File: config.mk
export PLATFORM = ihp-sg13g2
export DESIGN_NAME = sramc_arb_flat
export DESIGN_NICKNAME = d
export VERILOG_FILES = /design/src/rtl/sramc_pkg.sv /design/src/rtl/sramc_arb_if.sv /design/src/rtl/sramc_arb_pick.sv /design/src/rtl/sramc_arb.sv /design/src/flat_wrapper.sv
export SDC_FILE = /design/constraint.sdc
export NUM_CORES = 1
export LEC_CHECK = 0
export ABC_CLOCK_PERIOD_IN_PS = 2000
export BUFFER_PORTS_ARGS = -buffer_cell sg13g2_buf_2
export CAP_MARGIN = 20
export CORE_UTILIZATION = 37
export CTS_CLUSTER_DIAMETER = 50
export CTS_CLUSTER_SIZE = 5
export DETAILED_ROUTE_END_ITERATION = 12
export PLACE_DENSITY = 0.89
export SYNTH_ARGS = -nofsm -noshare
export SYNTH_HDL_FRONTEND = slang
export SYNTH_SLANG_ARGS = --single-unit
File: constraint.sdc
create_clock -name hclk -period 2 [get_ports hclk]
set_clock_uncertainty 0.05 [all_clocks]
set_input_delay 0.4 -clock hclk [delete_from_list [all_inputs] [get_ports hclk]]
set_output_delay 0.4 -clock hclk [all_outputs]
set_load 0.01 [all_outputs]
File: src/rtl/sramc_pkg.sv
// Shared types and defaults for the two-master SRAM arbiter.
// State encodings double as the arb_owner output encoding.
package sramc_pkg;

  localparam int unsigned DEF_ADDR_WIDTH = 14;
  localparam int unsigned DEF_DATA_WIDTH = 32;
  localparam int unsigned DEF_MAX_HOLD   = 16;

  localparam logic [1:0] OWNER_IDLE = 2'b00;
  localparam logic [1:0] OWNER_M0   = 2'b01;
  localparam logic [1:0] OWNER_M1   = 2'b10;

  typedef enum logic [1:0] {
    IDLE = OWNER_IDLE,
    OWN0 = OWNER_M0,
    OWN1 = OWNER_M1
  } arb_state_e;

endpackage

File: src/rtl/sramc_arb_if.sv
// Bus bundle between the two requesters, the arbiter and the SRAM macro.
// slave = arbiter view, master = requester/array view.
interface sramc_arb_if
  import sramc_pkg::*;
#(
  parameter int unsigned ADDR_WIDTH = DEF_ADDR_WIDTH,
  parameter int unsigned DATA_WIDTH = DEF_DATA_WIDTH
);
  localparam int unsigned BE_W = DATA_WIDTH / 8;

  logic                  m0_req,    m1_req;
  logic                  m0_lock,   m1_lock;
  logic                  m0_we,     m1_we;
  logic [ADDR_WIDTH-1:0] m0_addr,   m1_addr;
  logic [DATA_WIDTH-1:0] m0_wdata,  m1_wdata;
  logic [BE_W-1:0]       m0_be,     m1_be;
  logic                  m0_gnt,    m1_gnt;
  logic [DATA_WIDTH-1:0] m0_rdata,  m1_rdata;
  logic                  m0_rvalid, m1_rvalid;

  logic [BE_W-1:0]       sram_csn;
  logic                  sram_wen;
  logic [ADDR_WIDTH-1:0] sram_addr;
  logic [DATA_WIDTH-1:0] sram_wdata;
  logic [DATA_WIDTH-1:0] sram_rdata;
  logic [1:0]            arb_owner;

  modport slave (
    input  m0_req, m0_lock, m0_we, m0_addr, m0_wdata, m0_be,
    input  m1_req, m1_lock, m1_we, m1_addr, m1_wdata, m1_be,
    output m0_gnt, m0_rdata, m0_rvalid, m1_gnt, m1_rdata, m1_rvalid,
    output sram_csn, sram_wen, sram_addr, sram_wdata, arb_owner,
    input  sram_rdata
  );

  modport master (
    output m0_req, m0_lock, m0_we, m0_addr, m0_wdata, m0_be,
    output m1_req, m1_lock, m1_we, m1_addr, m1_wdata, m1_be,
    input  m0_gnt, m0_rdata, m0_rvalid, m1_gnt, m1_rdata, m1_rvalid,
    input  sram_csn, sram_wen, sram_addr, sram_wdata, arb_owner,
    output sram_rdata
  );

endinterface

File: src/rtl/sramc_arb_pick.sv
// Two-way picker: a forced target wins if it requests, a lone request wins,
// and a tie goes to m1 when ptr is set, otherwise to m0.
module sramc_arb_pick (
  input  logic [1:0] req,
  input  logic       ptr,
  input  logic [1:0] force_sel,
  output logic [1:0] sel
);

  always_comb begin
    // NOTE: every always_comb output gets a default first so no path can infer a latch.
    sel = 2'b00;
    if ((force_sel & req) != 2'b00) begin
      sel = force_sel & req;
    end else if (req == 2'b11) begin
      sel = ptr ? 2'b10 : 2'b01;
    end else begin
      sel = req;
    end
  end

endmodule

File: src/rtl/sramc_arb.sv
// Two-master single-port SRAM arbiter with lock bursts and a MAX_HOLD fairness limit.
// Define SRAMC_ARB_RR_EN for round-robin tie breaking; default is fixed m0 priority.
module sramc_arb
  import sramc_pkg::*;
#(
  parameter int unsigned ADDR_WIDTH = DEF_ADDR_WIDTH,
  parameter int unsigned DATA_WIDTH = DEF_DATA_WIDTH,
  parameter int unsigned MAX_HOLD   = DEF_MAX_HOLD
) (
  input  logic       hclk,
  input  logic       hresetn,
  sramc_arb_if.slave bus
);

  localparam int unsigned BE_W  = DATA_WIDTH / 8;
  localparam int unsigned CNT_W = (MAX_HOLD > 1) ? $clog2(MAX_HOLD) : 1;
  localparam logic [CNT_W-1:0] HOLD_LAST = CNT_W'(MAX_HOLD - 1);

  arb_state_e            state, state_next;
  logic [CNT_W-1:0]      hold_cnt, hold_cnt_next;
  logic                  hold_sat;
  logic                  ptr;
  logic [1:0]            req, force_sel, sel_raw, sel;
  logic                  tag_valid, tag_port;
  logic [BE_W-1:0]       csn_mux;
  logic                  wen_mux;
  logic [ADDR_WIDTH-1:0] addr_mux;
  logic [DATA_WIDTH-1:0] wdata_mux;

  assign req      = {bus.m1_req, bus.m0_req};
  assign hold_sat = (hold_cnt == HOLD_LAST);

  // The owner keeps the array while it locks and is under the limit; at the
  // limit the other master is forced in if it is waiting.
  always_comb begin
    force_sel = 2'b00;
    case (state)
      OWN0: begin
        if (hold_sat)                        force_sel = 2'b10;
        else if (bus.m0_req && bus.m0_lock)  force_sel = 2'b01;
      end
      OWN1: begin
        if (hold_sat)                        force_sel = 2'b01;
        else if (bus.m1_req && bus.m1_lock)  force_sel = 2'b10;
      end
      default: force_sel = 2'b00;
    endcase
  end

  sramc_arb_pick u_pick (
    .req       (req),
    .ptr       (ptr),
    .force_sel (force_sel),
    .sel       (sel_raw)
  );

  // Grants are combinational, so they are masked while reset is held.
  assign sel = hresetn ? sel_raw : 2'b00;

  always_comb begin
    state_next    = IDLE;
    hold_cnt_next = '0;
    if (sel[0])      state_next = OWN0;
    else if (sel[1]) state_next = OWN1;
    if (state_next != IDLE && state_next == state) begin
      hold_cnt_next = hold_sat ? hold_cnt : hold_cnt + CNT_W'(1);
    end
  end

  always_ff @(posedge hclk or negedge hresetn) begin
    // NOTE: sequential state uses non-blocking assignments so every flop samples pre-edge values.
    if (!hresetn) begin
      state     <= IDLE;
      hold_cnt  <= '0;
      tag_valid <= 1'b0;
      tag_port  <= 1'b0;
    end else begin
      state     <= state_next;
      hold_cnt  <= hold_cnt_next;
      tag_valid <= (sel != 2'b00) && wen_mux;
      tag_port  <= sel[1];
    end
  end

`ifdef SRAMC_ARB_RR_EN
  always_ff @(posedge hclk or negedge hresetn) begin
    if (!hresetn) begin
      ptr <= 1'b0;
    end else if (state_next != IDLE && state_next != state) begin
      ptr <= ~ptr;
    end
  end
`else
  assign ptr = 1'b0;
`endif

  always_comb begin
    csn_mux   = '1;
    wen_mux   = 1'b1;
    addr_mux  = '0;
    wdata_mux = '0;
    if (sel[0]) begin
      csn_mux   = ~bus.m0_be;
      wen_mux   = ~bus.m0_we;
      addr_mux  = bus.m0_addr;
      wdata_mux = bus.m0_wdata;
    end else if (sel[1]) begin
      csn_mux   = ~bus.m1_be;
      wen_mux   = ~bus.m1_we;
      addr_mux  = bus.m1_addr;
      wdata_mux = bus.m1_wdata;
    end
  end

  assign bus.sram_csn   = csn_mux;
  assign bus.sram_wen   = wen_mux;
  assign bus.sram_addr  = addr_mux;
  assign bus.sram_wdata = wdata_mux;
  assign bus.arb_owner  = logic'(state[1]) ? OWNER_M1 : (state[0] ? OWNER_M0 : OWNER_IDLE);

  assign bus.m0_gnt    = sel[0];
  assign bus.m1_gnt    = sel[1];
  assign bus.m0_rvalid = tag_valid && !tag_port;
  assign bus.m1_rvalid = tag_valid && tag_port;
  assign bus.m0_rdata  = bus.m0_rvalid ? bus.sram_rdata : '0;
  assign bus.m1_rdata  = bus.m1_rvalid ? bus.sram_rdata : '0;

endmodule

File: src/flat_wrapper.sv
// flat-port wrapper written by rule: the top's interface ports become plain ports
module sramc_arb_flat import sramc_pkg::*;
#(
  parameter int unsigned ADDR_WIDTH = DEF_ADDR_WIDTH,
  parameter int unsigned DATA_WIDTH = DEF_DATA_WIDTH,
  parameter int unsigned MAX_HOLD   = DEF_MAX_HOLD
)
  (hclk, hresetn, bus_m0_req, bus_m0_lock, bus_m0_we, bus_m0_addr, bus_m0_wdata, bus_m0_be, bus_m1_req, bus_m1_lock, bus_m1_we, bus_m1_addr, bus_m1_wdata, bus_m1_be, bus_m0_gnt, bus_m0_rdata, bus_m0_rvalid, bus_m1_gnt, bus_m1_rdata, bus_m1_rvalid, bus_sram_csn, bus_sram_wen, bus_sram_addr, bus_sram_wdata, bus_arb_owner, bus_sram_rdata);
  sramc_arb_if #(.ADDR_WIDTH(ADDR_WIDTH), .DATA_WIDTH(DATA_WIDTH)) bus_i ();
  input  logic hclk;
  input  logic hresetn;
  input wire logic [$bits(bus_i.m0_req)-1:0] bus_m0_req;
  input wire logic [$bits(bus_i.m0_lock)-1:0] bus_m0_lock;
  input wire logic [$bits(bus_i.m0_we)-1:0] bus_m0_we;
  input wire logic [$bits(bus_i.m0_addr)-1:0] bus_m0_addr;
  input wire logic [$bits(bus_i.m0_wdata)-1:0] bus_m0_wdata;
  input wire logic [$bits(bus_i.m0_be)-1:0] bus_m0_be;
  input wire logic [$bits(bus_i.m1_req)-1:0] bus_m1_req;
  input wire logic [$bits(bus_i.m1_lock)-1:0] bus_m1_lock;
  input wire logic [$bits(bus_i.m1_we)-1:0] bus_m1_we;
  input wire logic [$bits(bus_i.m1_addr)-1:0] bus_m1_addr;
  input wire logic [$bits(bus_i.m1_wdata)-1:0] bus_m1_wdata;
  input wire logic [$bits(bus_i.m1_be)-1:0] bus_m1_be;
  output wire logic [$bits(bus_i.m0_gnt)-1:0] bus_m0_gnt;
  output wire logic [$bits(bus_i.m0_rdata)-1:0] bus_m0_rdata;
  output wire logic [$bits(bus_i.m0_rvalid)-1:0] bus_m0_rvalid;
  output wire logic [$bits(bus_i.m1_gnt)-1:0] bus_m1_gnt;
  output wire logic [$bits(bus_i.m1_rdata)-1:0] bus_m1_rdata;
  output wire logic [$bits(bus_i.m1_rvalid)-1:0] bus_m1_rvalid;
  output wire logic [$bits(bus_i.sram_csn)-1:0] bus_sram_csn;
  output wire logic [$bits(bus_i.sram_wen)-1:0] bus_sram_wen;
  output wire logic [$bits(bus_i.sram_addr)-1:0] bus_sram_addr;
  output wire logic [$bits(bus_i.sram_wdata)-1:0] bus_sram_wdata;
  output wire logic [$bits(bus_i.arb_owner)-1:0] bus_arb_owner;
  input wire logic [$bits(bus_i.sram_rdata)-1:0] bus_sram_rdata;
  assign bus_i.m0_req = bus_m0_req;
  assign bus_i.m0_lock = bus_m0_lock;
  assign bus_i.m0_we = bus_m0_we;
  assign bus_i.m0_addr = bus_m0_addr;
  assign bus_i.m0_wdata = bus_m0_wdata;
  assign bus_i.m0_be = bus_m0_be;
  assign bus_i.m1_req = bus_m1_req;
  assign bus_i.m1_lock = bus_m1_lock;
  assign bus_i.m1_we = bus_m1_we;
  assign bus_i.m1_addr = bus_m1_addr;
  assign bus_i.m1_wdata = bus_m1_wdata;
  assign bus_i.m1_be = bus_m1_be;
  assign bus_m0_gnt = bus_i.m0_gnt;
  assign bus_m0_rdata = bus_i.m0_rdata;
  assign bus_m0_rvalid = bus_i.m0_rvalid;
  assign bus_m1_gnt = bus_i.m1_gnt;
  assign bus_m1_rdata = bus_i.m1_rdata;
  assign bus_m1_rvalid = bus_i.m1_rvalid;
  assign bus_sram_csn = bus_i.sram_csn;
  assign bus_sram_wen = bus_i.sram_wen;
  assign bus_sram_addr = bus_i.sram_addr;
  assign bus_sram_wdata = bus_i.sram_wdata;
  assign bus_arb_owner = bus_i.arb_owner;
  assign bus_i.sram_rdata = bus_sram_rdata;
  sramc_arb #(.ADDR_WIDTH(ADDR_WIDTH), .DATA_WIDTH(DATA_WIDTH), .MAX_HOLD(MAX_HOLD)) u_core (.hclk(hclk), .hresetn(hresetn), .bus(bus_i));
endmodule
==> Yosys cells after proc, flatten, opt, wreduce, memory -nomap -nowiden <==
Index checks and enable logic that the tools add are counted.
{ "word_totals": {"inputBits": 140, "register_bits": 8, "out_inout_bits": 121, "wordCells": 50} }
{ "classes": {"bitwise_logic": 5, "muxes": 24, "n_addsub": 1, "reduce_logical": 10, "eq_ne": 6} }
{ "ops": {"columns": ["op", "count"], "rows": [
  ["$mux W32", 4],
  ["$mux W14", 2],
  ["$mux W2", 9],
  ["$mux W4", 4],
  ["$not A4 Y4", 2],
  ["$logic_and A1 B1 Y1", 6],
  ["$reduce_bool A2 Y1", 3],
  ["$add A4 B1 Y4 const B", 1],
  ["$eq A2 B2 Y1 const B", 2],
  ["$eq A4 B4 Y1 const B", 1],
  ["$mux W1", 4],
  ["$pmux W2 S2", 1],
  ["$and A2 B2 Y2", 1],
  ["$eq A2 B1 Y1 const B", 1],
  ["$eq A2 B2 Y1", 1],
  ["$ne A2 B2 Y1 const B", 1],
  ["$not A1 Y1", 2],
  ["$logic_not A1 Y1", 1]
]} }

==> Longest topological paths before layout <==
Gate-level depths: netlist of the first run.
{ "logic_depth": {"ltp_word": 13, "depth_mapped": 7, "mapped_depth_nobuf": 4} }

==> Hierarchy <==
A second synthesis of the first run with hierarchy kept.
{ "unflattened": {"hier_cells": 278, "hier_area_um2": 2652.4} }
{ "by_module_without_submodules": {"columns": ["mod", "seq_area_each_um2", "cells_each", "instances", "area_per_inst_um2"], "rows": [
  ["sramc_arb", 391.9, 270, 1, 2581.7],
  ["sramc_arb_pick", 0.0, 8, 1, 70.8]
]} }

==> Worst setup path after synthesis of the first run <==
Ideal clock, no wire load.
{ "synth_timing": {"path_kind": "input port to output port", "startpoint": "input bus_m1_lock", "endpoint": "output bus_sram_wdata[27]", "stages": 6, "n_path_buf": 2, "required_time_ns": 1.550, "arrival_time_ns": 1.131, "path_slack_ns": 0.419, "cell_sequence": "and2_1 > a221oi_1 > nor3_1 > buf_1 > buf_1 > a21o_1"} }
{ "synth_between": {"elab_chain_cells": 10} }
{ "synth_rtl": {"columns": ["element", "line", "rtl"], "rows": [
  ["start, declared", "flat_wrapper.sv:19", "input wire logic [$bits(bus_i.m1_lock)-1:0] bus_m1_lock;"],
  ["$logic_and A1 B1 Y1 (*)", "sramc_arb.sv:44", "else if (bus.m1_req && bus.m1_lock) force_sel = 2'b10;"],
  ["$mux W2 (*)", "sramc_arb.sv:44", null],
  ["$mux W2 (*)", "sramc_arb.sv:43", "if (hold_sat) force_sel = 2'b01;"],
  ["$pmux W2 S2 (*)", "sramc_arb.sv:37", "case (state)"],
  ["$and A2 B2 Y2 (*)", "sramc_arb_pick.sv:13, sramc_arb_pick.sv:14", null],
  ["$reduce_bool A2 Y1", "sramc_arb_pick.sv:13", "if ((force_sel & req) != 2'b00) begin"],
  ["$mux W2 (*)", "sramc_arb_pick.sv:13", null],
  ["$mux W2 (*)", "sramc_arb.sv:58", "assign sel = hresetn ? sel_raw : 2'b00;"],
  ["net bus_m1_gnt", "flat_wrapper.sv:27", "output wire logic [$bits(bus_i.m1_gnt)-1:0] bus_m1_gnt;"],
  ["$mux W32 (*)", "sramc_arb.sv:107", "end else if (sel[1]) begin"],
  ["$mux W32 (*)", "sramc_arb.sv:102", "if (sel[0]) begin"],
  ["end, declared", "flat_wrapper.sv:33", "output wire logic [$bits(bus_i.sram_wdata)-1:0] bus_sram_wdata;"]
]} }
Mark *: on every way through the listed nets, which the timed path passes. The rest lies on a longest branch.

==> Worst setup path in the final report of the first run <==
{ "layout_timing": {"startpoint": "register u_core.hold_cnt[1]", "endpoint": "output bus_sram_wdata[11]"} }
{ "layout_between": {"elab_chain_cells": 9, "word_cells_on_any_way": 10, "classes_between": "1 x eq/ne; 7 x mux; 1 x bitwise; 1 x reduce/logical"} }
{ "layout_rtl": {"columns": ["element", "line", "rtl"], "rows": [
  ["start, declared", "sramc_arb.sv:20", "logic [CNT_W-1:0] hold_cnt, hold_cnt_next;"],
  ["start signal, assigned", "sramc_arb.sv:79", "hold_cnt <= hold_cnt_next;"],
  ["$eq A4 B4 Y1 (*)", "sramc_arb.sv:31", "assign hold_sat = (hold_cnt == HOLD_LAST);"],
  ["$mux W2, on equally long branches", "sramc_arb.sv:43, sramc_arb.sv:39", null],
  ["$pmux W2 S2 (*)", "sramc_arb.sv:37", null],
  ["$and A2 B2 Y2 (*)", "sramc_arb_pick.sv:13, sramc_arb_pick.sv:14", null],
  ["$reduce_bool A2 Y1", "sramc_arb_pick.sv:13", null],
  ["$mux W2 (*)", "sramc_arb_pick.sv:13", null],
  ["$mux W2 (*)", "sramc_arb.sv:58", null],
  ["$mux W32", "sramc_arb.sv:107", null],
  ["$mux W32 (*)", "sramc_arb.sv:102", null]
]} }
Mark *: on every way between the ends. The rest lies on a longest branch, timed or not.

==> tab_implementation.tex, run 1 <==
\begin{tabular}{lr}
\hline
Metric & Value \\
\hline
\multicolumn{2}{l}{\textbf{Placement}} \\
Half-perimeter wire length of the detailed placement result & 13.19 mm \\
Placer congestion estimate & 0.6653 \\
Quantity of I/O buffers inserted on ports & 259 \\
\multicolumn{2}{l}{\textbf{Yosys}} \\
Top cell type by total area after synthesis & sg13g2\_and2\_1 \\
Mapped cell area & 2923 µm² \\
Top post-synthesis cells by area & sg13g2\_and2\_1, sg13g2\_a21o\_1, sg13g2\_nor4\_1 \\
Share of the yosys chip area belonging to registers & 11.73\% \\
Flip-flop and latch count after synthesis & 7 \\
Synthesized Nets & 423 \\
Count of different cell masters after synthesis & 23 \\
Per-instance average area after synthesis & 10.33 µm² \\
Yosys warning total & 1 \\
Post-synth top area share & 20.49\% \\
Cell count after synthesis & 283 \\
\multicolumn{2}{l}{\textbf{Global routing}} \\
Pin count of the biggest net entering global routing & 9 \\
Total routing resource utilization after global routing & 12.16\% \\
Total grt overflow & 0 \\
Wire length of the first global-routing pass & 20.74 mm \\
Via count of the first global-routing pass & 2839 \\
Initial antenna violation count & 0 \\
\multicolumn{2}{l}{\textbf{Worst setup path}} \\
Worst endpoint data arrival time & 1.45 ns \\
Worst-path maximum fanout & 8 \\
Cell type with the highest occurrence count on the critical path & sg13g2\_buf\_2 \\
Ordered list of cells on the worst path & nand4\_1 -> buf\_2 -> and3\_1 -> buf\_8 -> buf\_2 -> nor4\_1 -> a21o\_1 -> buf\_2 \\
Worst Setup Path Type & reg2out \\
Critical Path Source Type & flip-flop \\
Largest stage delay, worst path & 0.24 ns \\
Slowest library cell on the worst path & sg13g2\_dfrbpq\_1 \\
Worst setup EP type & output pin \\
Critical path data required time & 1.55 ns \\
\multicolumn{2}{l}{\textbf{STA}} \\
Tightest Pin Transition & 0.2691 ns \\
Final setup vio count & 0 \\
Pins over their fanout limit & 0 \\
Number of max-slew violations in the final report & 0 \\
Final Cycle Share & 94.78\% \\
Final Hold Viols & 0 \\
Summed negative setup slack over all endpoints & 0 ns \\
RSZ-0062 raised after global routing & no \\
Max-slew headroom & 89.27\% \\
Maximum operating frequency & 527.5 MHz \\
Min cycle time layout & 1.896 ns \\
\multicolumn{2}{l}{\textbf{Floorplan}} \\
Die width & 123.9 µm \\
Total number of placement rows & 23 \\
Die outline area & 15350 µm² \\
Die Ht & 123.9 µm \\
Initial Utilization & 38.07\% \\
Placeable core region & 7679 µm² \\
Num ports & 261 \\
Number of tap cells inserted & 0 \\
\multicolumn{2}{l}{\textbf{Clock tree}} \\
Worst skew pair latency & 0.16 ns \\
Master cell of the clock root buffer & sg13g2\_buf\_4 \\
Maximum level of the CTS H-tree & 1 \\
Inserted Clock Buffers & 3 \\
Clock tree from TritonCTS & built \\
Count of clock tree sinks & 7 \\
Clock tree buffer depth & 2 \\
Clock-pin transition on the worst setup and hold timing paths & 0.03 ns \\
\multicolumn{2}{l}{\textbf{Finish}} \\
Nets & 702 \\
Layout fillers & 396 \\
Ant. Diodes & 0 \\
Multi-input logic area & 2067 µm² \\
Area grow syn2layout & 86.03\% \\
Ratio of cells with drive above 1 in the final layout & 47.77\% \\
Area used by sequential logic in the layout & 342.9 µm² \\
\multicolumn{2}{l}{\textbf{Drt}} \\
Via count & 2912 \\
Number of antenna-violating nets in the routed design & 0 \\
Drt wl/cell & 26.08 µm \\
Count of unresolved DRC violations after routing & 0 \\
Overall routed net length & 14.63 mm \\
Via/cell ratio & 5.191 \\
Pre-antenna DRT Iters & 4 \\
Number of DRC markers after the initial detailed-route iteration & 214 \\
\multicolumn{2}{l}{\textbf{Worst hold path}} \\
Path category of the worst min-delay check & reg2reg \\
\multicolumn{2}{l}{\textbf{Power}} \\
Leakage power of the design & 0.1830 µW \\
Overall power after layout & 604.8 µW \\
Power Density & 111.2 nW/µm² \\
Maximum vdd ir drop & 0.002521 V \\
\multicolumn{2}{l}{\textbf{Run}} \\
Count of max-cap constraint violations & 0 \\
\multicolumn{2}{l}{\textbf{Run status}} \\
Status & complete, no violations \\
\hline
\end{tabular}
[power by group]
part           switching, µW  internal, µW  total [µW]
Combinational            147           171         318
Clock                   33.3          56.2        89.6
Sequential              3.11           194         197
Total                    183           422         605
[final cells by class]
cell class | count | share of cell area (%)
sequential | 7 | 6.306
clock buffer | 3 | 0.8008
multi-input combinational | 195 | 38.00
clock inverter | 1 | 0.1001
inverter | 50 | 5.005
timing repair buffer | 305 | 49.78
[repair_timing]
| action | 4_1_cts | 5_1_grt |
|---|---|---|
| setup endpoints to repair | 0 | 29 |
| setup buffers | 0 | 1 |
| hold buffers | 0 | 0 |
| gates resized for setup | 0 | 0 |
[cell families after synthesis]
family                 count (synthesis)  share of synthesized area [%]
AO/OA/AOI/OAI                         60                          25.13
buffers and inverters                 81                          17.57
flip-flops                             7                          11.73
AND/OR/NAND/NOR                      135                          45.56
[through the flow]
stage | worst slack, ns | hold slack (ns) | utilization (%) | instances | instance area [µm²]
floorplan | 0.4194 | 0.2342 | - | 283 | 2923
global placement | 0.1490 | 0.2473 | 70.06 | 556 | 5380
detailed placement | 0.1146 | 0.2660 | 70.06 | 556 | 5380
CTS | 0.09010 | 0.2819 | 70.70 | 560 | 5429
global route | 0.001176 | 0.3022 | 70.82 | 561 | 5438
finish | 0.1044 | 0.2863 | 70.82 | 561 | 5438
[cells in the mapped netlist]
cell             number
sg13g2_a221oi_1       2
sg13g2_inv_1         50
sg13g2_nand3b_1       2
sg13g2_buf_2          5
sg13g2_o21ai_1        4
sg13g2_nand2_1        2
sg13g2_and2_1        66
sg13g2_nor2_1         3
sg13g2_nand2b_1       1
sg13g2_a22oi_1        5
sg13g2_nand3_1        1
sg13g2_buf_1         25
sg13g2_nor4_1        48
sg13g2_nor3_2         1
sg13g2_and3_1         2
sg13g2_a21oi_1        2
sg13g2_nor3_1         3
sg13g2_dfrbpq_1       7
sg13g2_and4_1         1
sg13g2_buf_4          1
sg13g2_nor2b_1        4
sg13g2_a21o_1        47
sg13g2_nand4_1        1
[worst paths after layout]
path,startpoint,slack [ns],depth (start not counted),to
worst max-delay path,u_core.hold_cnt[1]$_DFFE_PN0P_,0.10,8,bus_sram_wdata[11]
worst min-delay path,u_core.hold_cnt[2]$_DFFE_PN0P_,0.29,2,u_core.hold_cnt[2]$_DFFE_PN0P_
worst max register to register,u_core.hold_cnt[1]$_DFFE_PN0P_,0.77,5,u_core.state[0]$_DFF_PN0_
worst min register to register,u_core.hold_cnt[2]$_DFFE_PN0P_,0.29,2,u_core.hold_cnt[2]$_DFFE_PN0P_
max in group asynchronous,hresetn,1.26,2,u_core.state[0]$_DFF_PN0_
min in group asynchronous,hresetn,0.62,2,u_core.hold_cnt[2]$_DFFE_PN0P_
[routing by layer]
layer	share of wire, %	up-vias	GRT usage (%)	wire, µm
Metal1	-	1513	-	-
Metal2	48	1326	29.64	7000
Metal3	49	73	20.17	7237
Metal4	2.7	0	0	396
Metal5	0	-	0	0
[cells in the final DEF (no fill, tap or decap), drive strengths merged]
| cell type | count |
|---|---|
| nor4 | 48 |
| nand4 | 1 |
| nand2b | 1 |
| a22oi | 5 |
| a21oi | 2 |
| nor2 | 3 |
| buf | 308 |
| a221oi | 2 |
| a21o | 47 |
| nand3b | 2 |
| and4 | 1 |
| nand2 | 2 |
| and3 | 2 |
| nor3 | 4 |
| nand3 | 1 |
| o21ai | 4 |
| dfrbpq | 7 |
| and2 | 66 |
| nor2b | 4 |
| inv | 51 |
[worst max-delay path, delay by kind of cell, from the launching register on]
family | cells | cell delay (ns)
buffers and inverters | 4 | 0.44
DFF | 1 | 0.24
AOI/OAI and AO/OA | 1 | 0.12
and+or+nand+nor | 3 | 0.48
[state kept, by name, indices dropped and copies added (netlist names)]
name and flops:
u_core.tag_valid 1, u_core.hold_cnt 4, u_core.state 2
Power figures use the tool's default switching activity.
==> inputs of run 2 (changes only) <==
Settings changed: ABC_CLOCK_PERIOD_IN_PS 2000 to 1580, CORE_UTILIZATION 37 to 31, PLACE_DENSITY 0.89 to 0.8.
Clock period 2 ns to 1.58 ns, I/O delays scaled along.
==> tab_implementation.tex, run 2 (synthesized netlist as in run 1, its figures left out) <==
\begin{tabular}{lr}
\hline
Metric & Value \\
\hline
\multicolumn{2}{l}{\textbf{Worst setup path}} \\
Worst-path maximum fanout & 7 (-1) \\
Worst Setup Path Type & reg2out \\
Critical Path Source Type & flip-flop \\
Critical path data required time & 1.21 ns (-0.34 ns) \\
Worst endpoint data arrival time & 1.29 ns (-0.16 ns) \\
Largest stage delay, worst path & 0.19 ns (-0.05 ns) \\
Slowest library cell on the worst path & sg13g2\_dfrbpq\_2 \\
Ordered list of cells on the worst path & nand4\_1 -> and3\_2 -> buf\_4 -> buf\_1 -> nor4\_1 -> a21o\_1 -> buf\_2 \\
Worst setup EP type & output pin \\
Number of cells on the worst reg-to-reg path & 9 (+4) \\
\multicolumn{2}{l}{\textbf{STA}} \\
Final setup margin & -0.07259 ns (-0.1770 ns) \\
Maximum operating frequency & 605.1 MHz \\
Worst hold-check slack & 0.2904 ns (+0.004157 ns) \\
Tightest Pin Transition & 0.2885 ns (+0.01939 ns) \\
RSZ-0062 raised after global routing & yes \\
Number of max-slew violations in the final report & 0 (unchanged) \\
Pins over their fanout limit & 0 (unchanged) \\
Final setup vio count & 52 (+52) \\
Max-slew headroom & 88.49\% (-0.77 points) \\
Final Hold Viols & 0 (unchanged) \\
Final Cycle Share & 104.6\% \\
Min cycle time layout & 1.653 ns \\
\multicolumn{2}{l}{\textbf{Floorplan}} \\
Number of tap cells inserted & 0 (unchanged) \\
Total number of placement rows & 25 (+8.7\%) \\
Die outline area & 17450 µm² (+14\%) \\
Num ports & 261 (unchanged) \\
Die width & 132.1 µm (+6.6\%) \\
Placeable core region & 9117 µm² (+19\%) \\
Die Ht & 132.1 µm (+6.6\%) \\
Initial Utilization & 32.06\% (-6.0 points) \\
\multicolumn{2}{l}{\textbf{Global routing}} \\
Total routing resource utilization after global routing & 11.18\% (-0.98 points) \\
Pin count of the biggest net entering global routing & 9 (unchanged) \\
Wire length of the first global-routing pass & 21.67 mm (+4.5\%) \\
Initial antenna violation count & 0 (unchanged) \\
Total grt overflow & 0 (unchanged) \\
Via count of the first global-routing pass & 2912 (+2.6\%) \\
\multicolumn{2}{l}{\textbf{Drt}} \\
Number of DRC markers after the initial detailed-route iteration & 213 (-0.47\%) \\
Overall routed net length & 15.39 mm (+5.1\%) \\
Count of unresolved DRC violations after routing & 0 (unchanged) \\
Via count & 2957 (+1.5\%) \\
Drt wl/cell & 26.21 µm (+0.48\%) \\
Via/cell ratio & 5.037 (-3.0\%) \\
Pre-antenna DRT Iters & 4 (unchanged) \\
Number of antenna-violating nets in the routed design & 0 (unchanged) \\
\multicolumn{2}{l}{\textbf{Finish}} \\
Utilization of the core after routing & 68.52\% (-2.3 points) \\
Layout fillers & 485 (+22\%) \\
Ratio of cells with drive above 1 in the final layout & 53.66\% (+5.9 points) \\
Nets & 728 (+3.7\%) \\
Area grow syn2layout & 113.7\% \\
Area used by sequential logic in the layout & 346.6 µm² (+1.1\%) \\
Register with the most flip-flops & u\_core.hold\_cnt \\
Multi-input logic area & 2205 µm² (+6.7\%) \\
Highest-count cells in the layout ignoring fill and taps & sg13g2\_buf\_2, sg13g2\_and2\_1, sg13g2\_inv\_1, sg13g2\_a21o\_1 \\
Ant. Diodes & 0 (unchanged) \\
Flip-flop count of the largest register after layout & 4 (unchanged) \\
Most common cell after layout, fill and taps aside & sg13g2\_buf\_2 \\
Largest regs & u\_core.hold\_cnt (4), u\_core.state (2), u\_core.tag\_valid (1) \\
\multicolumn{2}{l}{\textbf{Placement}} \\
Quantity of I/O buffers inserted on ports & 259 (unchanged) \\
Half-perimeter wire length of the detailed placement result & 13.44 mm (+1.9\%) \\
Placer congestion estimate & 0.6299 (-5.3\%) \\
\multicolumn{2}{l}{\textbf{Run status}} \\
Failing checks & setup timing \\
Status & complete, but fails checks \\
\multicolumn{2}{l}{\textbf{Power}} \\
Maximum vdd ir drop & 0.002096 V (-17\%) \\
Leakage power of the design & 0.2371 µW (+30\%) \\
Power Density & 134.2 nW/µm² (+21\%) \\
\multicolumn{2}{l}{\textbf{Clock tree}} \\
Worst skew pair latency & 0.16 ns (about the same) \\
Inserted Clock Buffers & 3 (unchanged) \\
Maximum level of the CTS H-tree & 1 (unchanged) \\
Count of clock tree sinks & 7 (unchanged) \\
Clock tree from TritonCTS & built \\
Clock tree buffer depth & 2 (unchanged) \\
Master cell of the clock root buffer & sg13g2\_buf\_4 \\
Clock-pin transition on the worst setup and hold timing paths & 0.04 ns (about the same) \\
\multicolumn{2}{l}{\textbf{Run}} \\
Count of max-cap constraint violations & 0 (unchanged) \\
\multicolumn{2}{l}{\textbf{Worst hold path}} \\
Path category of the worst min-delay check & in2async \\
\hline
\end{tabular}
[run 2: worst paths after layout]
path / start / to / slack (ns)
setup / recovery: u_core.hold_cnt[2]$_DFFE_PN0P_ / bus_sram_wdata[8] / -0.07
hold / removal: hresetn / u_core.state[1]$_DFF_PN0_ / 0.29
setup reg to reg: u_core.hold_cnt[2]$_DFFE_PN0P_ / u_core.state[0]$_DFF_PN0_ / 0.30
hold reg to reg: u_core.hold_cnt[3]$_DFFE_PN0P_ / u_core.hold_cnt[3]$_DFFE_PN0P_ / 0.37
max in group asynchronous: hresetn / u_core.tag_valid$_DFF_PN0_ / 0.93
min in group hclk: bus_m0_we / u_core.tag_valid$_DFF_PN0_ / 0.32
[run 2: metal layers]
layer / routed length (µm) / global-route usage, % / share of wire [%]
Metal5: 0 / 0 / 0
Metal4: 321 / 0 / 2.1
Metal3: 8079 / 20.26 / 53
Metal2: 6984 / 24.90 / 45
[run 2: final cells by class]
type                       instances  area share (%)
timing repair buffer             331           54.02
multi-input combinational        195           35.29
sequential                         7           5.547
inverter                          50           4.357
clock buffer                       3          0.6971
clock inverter                     1         0.08713
[run 2: where the power goes]
group	switching [µW]	internal (µW)
registers	2.61	246
logic	203	272
clock network	42.9	71.2
[run 2: through the flow]
stage	power (µW)	setup WS (ns)	TNS [ns]	instance area [µm²]	instances
2_1_floorplan	408.5	0.1260	0	2923	283
3_3_place_gp	660.5	-0.02912	-0.2638	5616	569
3_5_place_dp	671.6	-0.06233	-0.4087	5616	569
4_1_cts	816.7	-0.04113	-1.157	6024	582
5_1_grt	883.1	-0.1530	-6.337	6247	587
6_report	838.1	-0.07259	-2.745	6247	587
[run 2: repair_timing]
item	CTS	global route
resized for setup	33	19
pin swaps	21	12
setup endpoints to repair	52	52
hold buffers	0	0
setup buffers	10	5
gates cloned	0	0
[run 2: critical path, delay by kind of cell (launching register included)]
kind                   cells  cell delay, ns
flip-flops                 1            0.19
AND/OR/NAND/NOR            3            0.53
AO/OA/AOI/OAI              1            0.12
buffers and inverters      3            0.28
==> inputs of run 3 (changes only) <==
Settings changed: ABC_AREA from default to 1, CORE_UTILIZATION 31 to 30, SYNTH_HIERARCHICAL from default to 1.
==> tab_implementation.tex, run 3 <==
\begin{tabular}{lr}
\hline
Metric & Value \\
\hline
\multicolumn{2}{l}{\textbf{Yosys}} \\
Top cell type by total area after synthesis & sg13g2\_nor2\_1 \\
Flip-flop and latch count after synthesis & 8 (+1) \\
Count of different cell masters after synthesis & 20 (-13\%) \\
Yosys warning total & 5 (+4) \\
Top cells by instance count after synthesis & sg13g2\_inv\_1, sg13g2\_nor2\_1, sg13g2\_nand2\_1 \\
Synthesized Nets & 467 (+10\%) \\
Share of the yosys chip area belonging to registers & 14.34\% (+2.6 points) \\
Most common flop cell mapped by yosys & sg13g2\_dfrbpq\_1 \\
Post-synth top area share & 19.92\% (-0.56 points) \\
Top post-synthesis cells by area & sg13g2\_nor2\_1, sg13g2\_inv\_1, sg13g2\_nand2\_1 \\
Per-instance average area after synthesis & 8.356 µm² (-19\%) \\
Cell count after synthesis & 327 (+16\%) \\
Cell with the most instances after synthesis & sg13g2\_inv\_1 \\
Mapped cell area & 2732 µm² (-6.5\%) \\
\multicolumn{2}{l}{\textbf{Run}} \\
Count of max-cap constraint violations & 0 (unchanged) \\
\multicolumn{2}{l}{\textbf{Worst setup path}} \\
Worst Setup Path Type & reg2out \\
Critical Path Source Type & flip-flop \\
Worst setup EP type & output pin \\
Ordered list of cells on the worst path & nand2\_2 -> nor3\_2 -> nand2\_2 -> nand2\_2 -> nand2\_2 -> nand2\_2 -> nor2b\_2 -> nand3\_1 -> buf\_4 -> buf\_16 -> buf\_8 -> o21ai\_1 -> buf\_2 \\
Cell type with the highest occurrence count on the critical path & sg13g2\_nand2\_2 \\
Slowest library cell on the worst path & sg13g2\_dfrbpq\_1 \\
Worst-path maximum fanout & 6 (-1) \\
Critical path data required time & 1.21 ns (about the same) \\
Worst endpoint data arrival time & 1.51 ns (+0.22 ns) \\
Largest stage delay, worst path & 0.19 ns (about the same) \\
\multicolumn{2}{l}{\textbf{Global routing}} \\
Via count of the first global-routing pass & 2859 (-1.8\%) \\
Initial antenna violation count & 0 (unchanged) \\
Pin count of the biggest net entering global routing & 9 (unchanged) \\
Total routing resource utilization after global routing & 11.23\% (+0.052 points) \\
Total grt overflow & 0 (unchanged) \\
Wire length of the first global-routing pass & 21.04 mm (-2.9\%) \\
\multicolumn{2}{l}{\textbf{Drt}} \\
Pre-antenna DRT Iters & 4 (unchanged) \\
Count of unresolved DRC violations after routing & 0 (unchanged) \\
Overall routed net length & 14.70 mm (-4.5\%) \\
Via/cell ratio & 4.594 (-8.8\%) \\
Number of antenna-violating nets in the routed design & 0 (unchanged) \\
Via count & 2917 (-1.4\%) \\
Drt wl/cell & 23.15 µm (-12\%) \\
Number of DRC markers after the initial detailed-route iteration & 230 (+8.0\%) \\
\multicolumn{2}{l}{\textbf{STA}} \\
Tightest Pin Transition & 0.1743 ns (-0.1143 ns) \\
Summed negative setup slack over all endpoints & -12.95 ns (-10.20 ns) \\
Worst hold-check slack & 0.3241 ns (+0.03368 ns) \\
Final Hold Viols & 0 (unchanged) \\
Pins over their fanout limit & 0 (unchanged) \\
Max-slew headroom & 93.05\% (+4.6 points) \\
RSZ-0062 raised after global routing & yes \\
Final setup vio count & 52 (unchanged) \\
Final setup margin & -0.2988 ns (-0.2263 ns) \\
Maximum operating frequency & 532.2 MHz (-12\%) \\
Number of max-slew violations in the final report & 0 (unchanged) \\
Final Cycle Share & 118.9\% (+14 points) \\
Min cycle time layout & 1.879 ns (+0.2263 ns) \\
\multicolumn{2}{l}{\textbf{Placement}} \\
Placer congestion estimate & 0.6667 (+5.8\%) \\
Half-perimeter wire length of the detailed placement result & 13.10 mm (-2.6\%) \\
Pre-CTS setup slack & -0.3060 ns (-0.2436 ns) \\
Quantity of I/O buffers inserted on ports & 260 (+0.39\%) \\
DP Area & 5412 µm² (-3.6\%) \\
\multicolumn{2}{l}{\textbf{Clock tree}} \\
Clock tree from TritonCTS & built \\
Clock tree buffer depth & 2 (unchanged) \\
Worst skew pair latency & 0.16 ns (about the same) \\
Inserted Clock Buffers & 3 (unchanged) \\
Post-CTS Hold Buffers & 0 (unchanged) \\
Master cell of the clock root buffer & sg13g2\_buf\_4 \\
Count of clock tree sinks & 8 (+1) \\
Maximum level of the CTS H-tree & 1 (unchanged) \\
Clock-pin transition on the worst setup and hold timing paths & 0.04 ns (about the same) \\
\multicolumn{2}{l}{\textbf{Finish}} \\
Area used by sequential logic in the layout & 391.9 µm² (+13\%) \\
Largest regs & u\_core/hold\_cnt (4), u\_core/state (2) \\
Ratio of cells with drive above 1 in the final layout & 48.66\% (-5.0 points) \\
Ant. Diodes & 0 (unchanged) \\
Most common cell after layout, fill and taps aside & sg13g2\_buf\_2 \\
Layout fillers & 457 (-5.8\%) \\
Utilization of the core after routing & 68.39\% (-0.13 points) \\
Final Cell Area & 5897 µm² (-5.6\%) \\
Multi-input logic area & 1724 µm² (-22\%) \\
Highest-count cells in the layout ignoring fill and taps & sg13g2\_buf\_2, sg13g2\_inv\_1, sg13g2\_nor2\_1, sg13g2\_nand2\_1, sg13g2\_o21ai\_1 \\
Flip-flop count of the largest register after layout & 4 (unchanged) \\
Area grow syn2layout & 115.8\% \\
Register with the most flip-flops & u\_core/hold\_cnt \\
Nets & 777 (+6.7\%) \\
\multicolumn{2}{l}{\textbf{Floorplan}} \\
Total number of placement rows & 24 (-4.0\%) \\
Initial Utilization & 31.69\% (-0.37 points) \\
Number of tap cells inserted & 0 (unchanged) \\
Placeable core region & 8622 µm² (-5.4\%) \\
Die outline area & 17010 µm² (-2.5\%) \\
Die Ht & 130.4 µm (-1.3\%) \\
Die width & 130.4 µm (-1.3\%) \\
Num ports & 261 (unchanged) \\
\multicolumn{2}{l}{\textbf{Power}} \\
Maximum vdd ir drop & 0.001821 V (-13\%) \\
Leakage power of the design & 0.2236 µW (-5.7\%) \\
Power Density & 156.9 nW/µm² (+17\%) \\
\multicolumn{2}{l}{\textbf{Run status}} \\
Failing checks & setup timing \\
Status & complete, but fails checks \\
\multicolumn{2}{l}{\textbf{Worst hold path}} \\
Path category of the worst min-delay check & in2async \\
\hline
\end{tabular}
run 3: cell types whose count changed in the layout (fill, tap and decap cells not counted), sizes merged, moves of 44 or more:
cell   before  now
a21o       47    0
o21ai       4   48
nand2       2   68
nor4       48    0
and2       66    0
nor2        3   77
run 3: logic make-up (layout without fill, tap and decap cells):
kind of cell           count (synthesis)  in the layout  share of synthesized area (%)
AOI/OAI and AO/OA                     54             54                          18.39
DFF                                    8              8                          14.34
and+or+nand+nor                      155            155                          42.63
buffers and inverters                109            417                          24.37
other                                  1              1                         0.2656
run 3: where the power goes:
group	switching (µW)	internal, µW	total (µW)
Clock	42.9	69.3	112
Sequential	2.28	283	285
Combinational	248	279	528
Total	293	631	925
run 3: timing repair:
item / in CTS / in global routing
gates resized for setup: 25 / 20
endpoints found under the hold margin: 0 / 0
setup buffers: 9 / 2
pin swaps: 12 / 15
setup endpoints to repair: 53 / 58
run 3: final timing paths:
check	from	end	slack (ns)	cells after the start
worst min-delay path	hresetn	u_core/state[1]$_DFF_PN0_	0.32	1
worst max-delay path	u_core/hold_cnt[1]$_DFFE_PN0P_	bus_sram_wdata[28]	-0.30	13
max in group asynchronous	hresetn	u_core/tag_port$_DFF_PN0_	0.93	2
min in group hclk	u_core/hold_cnt[1]$_DFFE_PN0P_	u_core/hold_cnt[1]$_DFFE_PN0P_	0.34	3
worst max register to register	u_core/hold_cnt[1]$_DFFE_PN0P_	u_core/tag_valid$_DFF_PN0_	0.13	14
worst min register to register	u_core/hold_cnt[1]$_DFFE_PN0P_	u_core/hold_cnt[1]$_DFFE_PN0P_	0.34	3
run 3: layout make-up:
class                      instances  area share, %
clock buffer                       3         0.7385
inverter                          92          8.708
multi-input combinational        209          29.23
sequential                         8          6.646
tie                                1         0.1231
timing repair buffer             322          54.55
run 3: per-stage QoR:
stage	power, µW	instances
2_1_floorplan	462.6	327
3_3_place_gp	749.6	622
3_5_place_dp	759.7	622
4_1_cts	910.8	633
5_1_grt	983.7	635
6_report	925.0	635
run 3: metal layers:
layer	GRT usage, %	up-vias	wire [µm]
Metal1	-	1567	-
Metal2	24.03	1263	6103
Metal3	20.70	87	7950
Metal4	0.5207	0	646
Metal5	0	-	0
run 3: critical path: cells and delay by family (launching register included):
family          cells  cell delay (ns)
simple gates        8             0.66
buf+inv             4             0.40
flops               1             0.19
compound gates      1             0.10
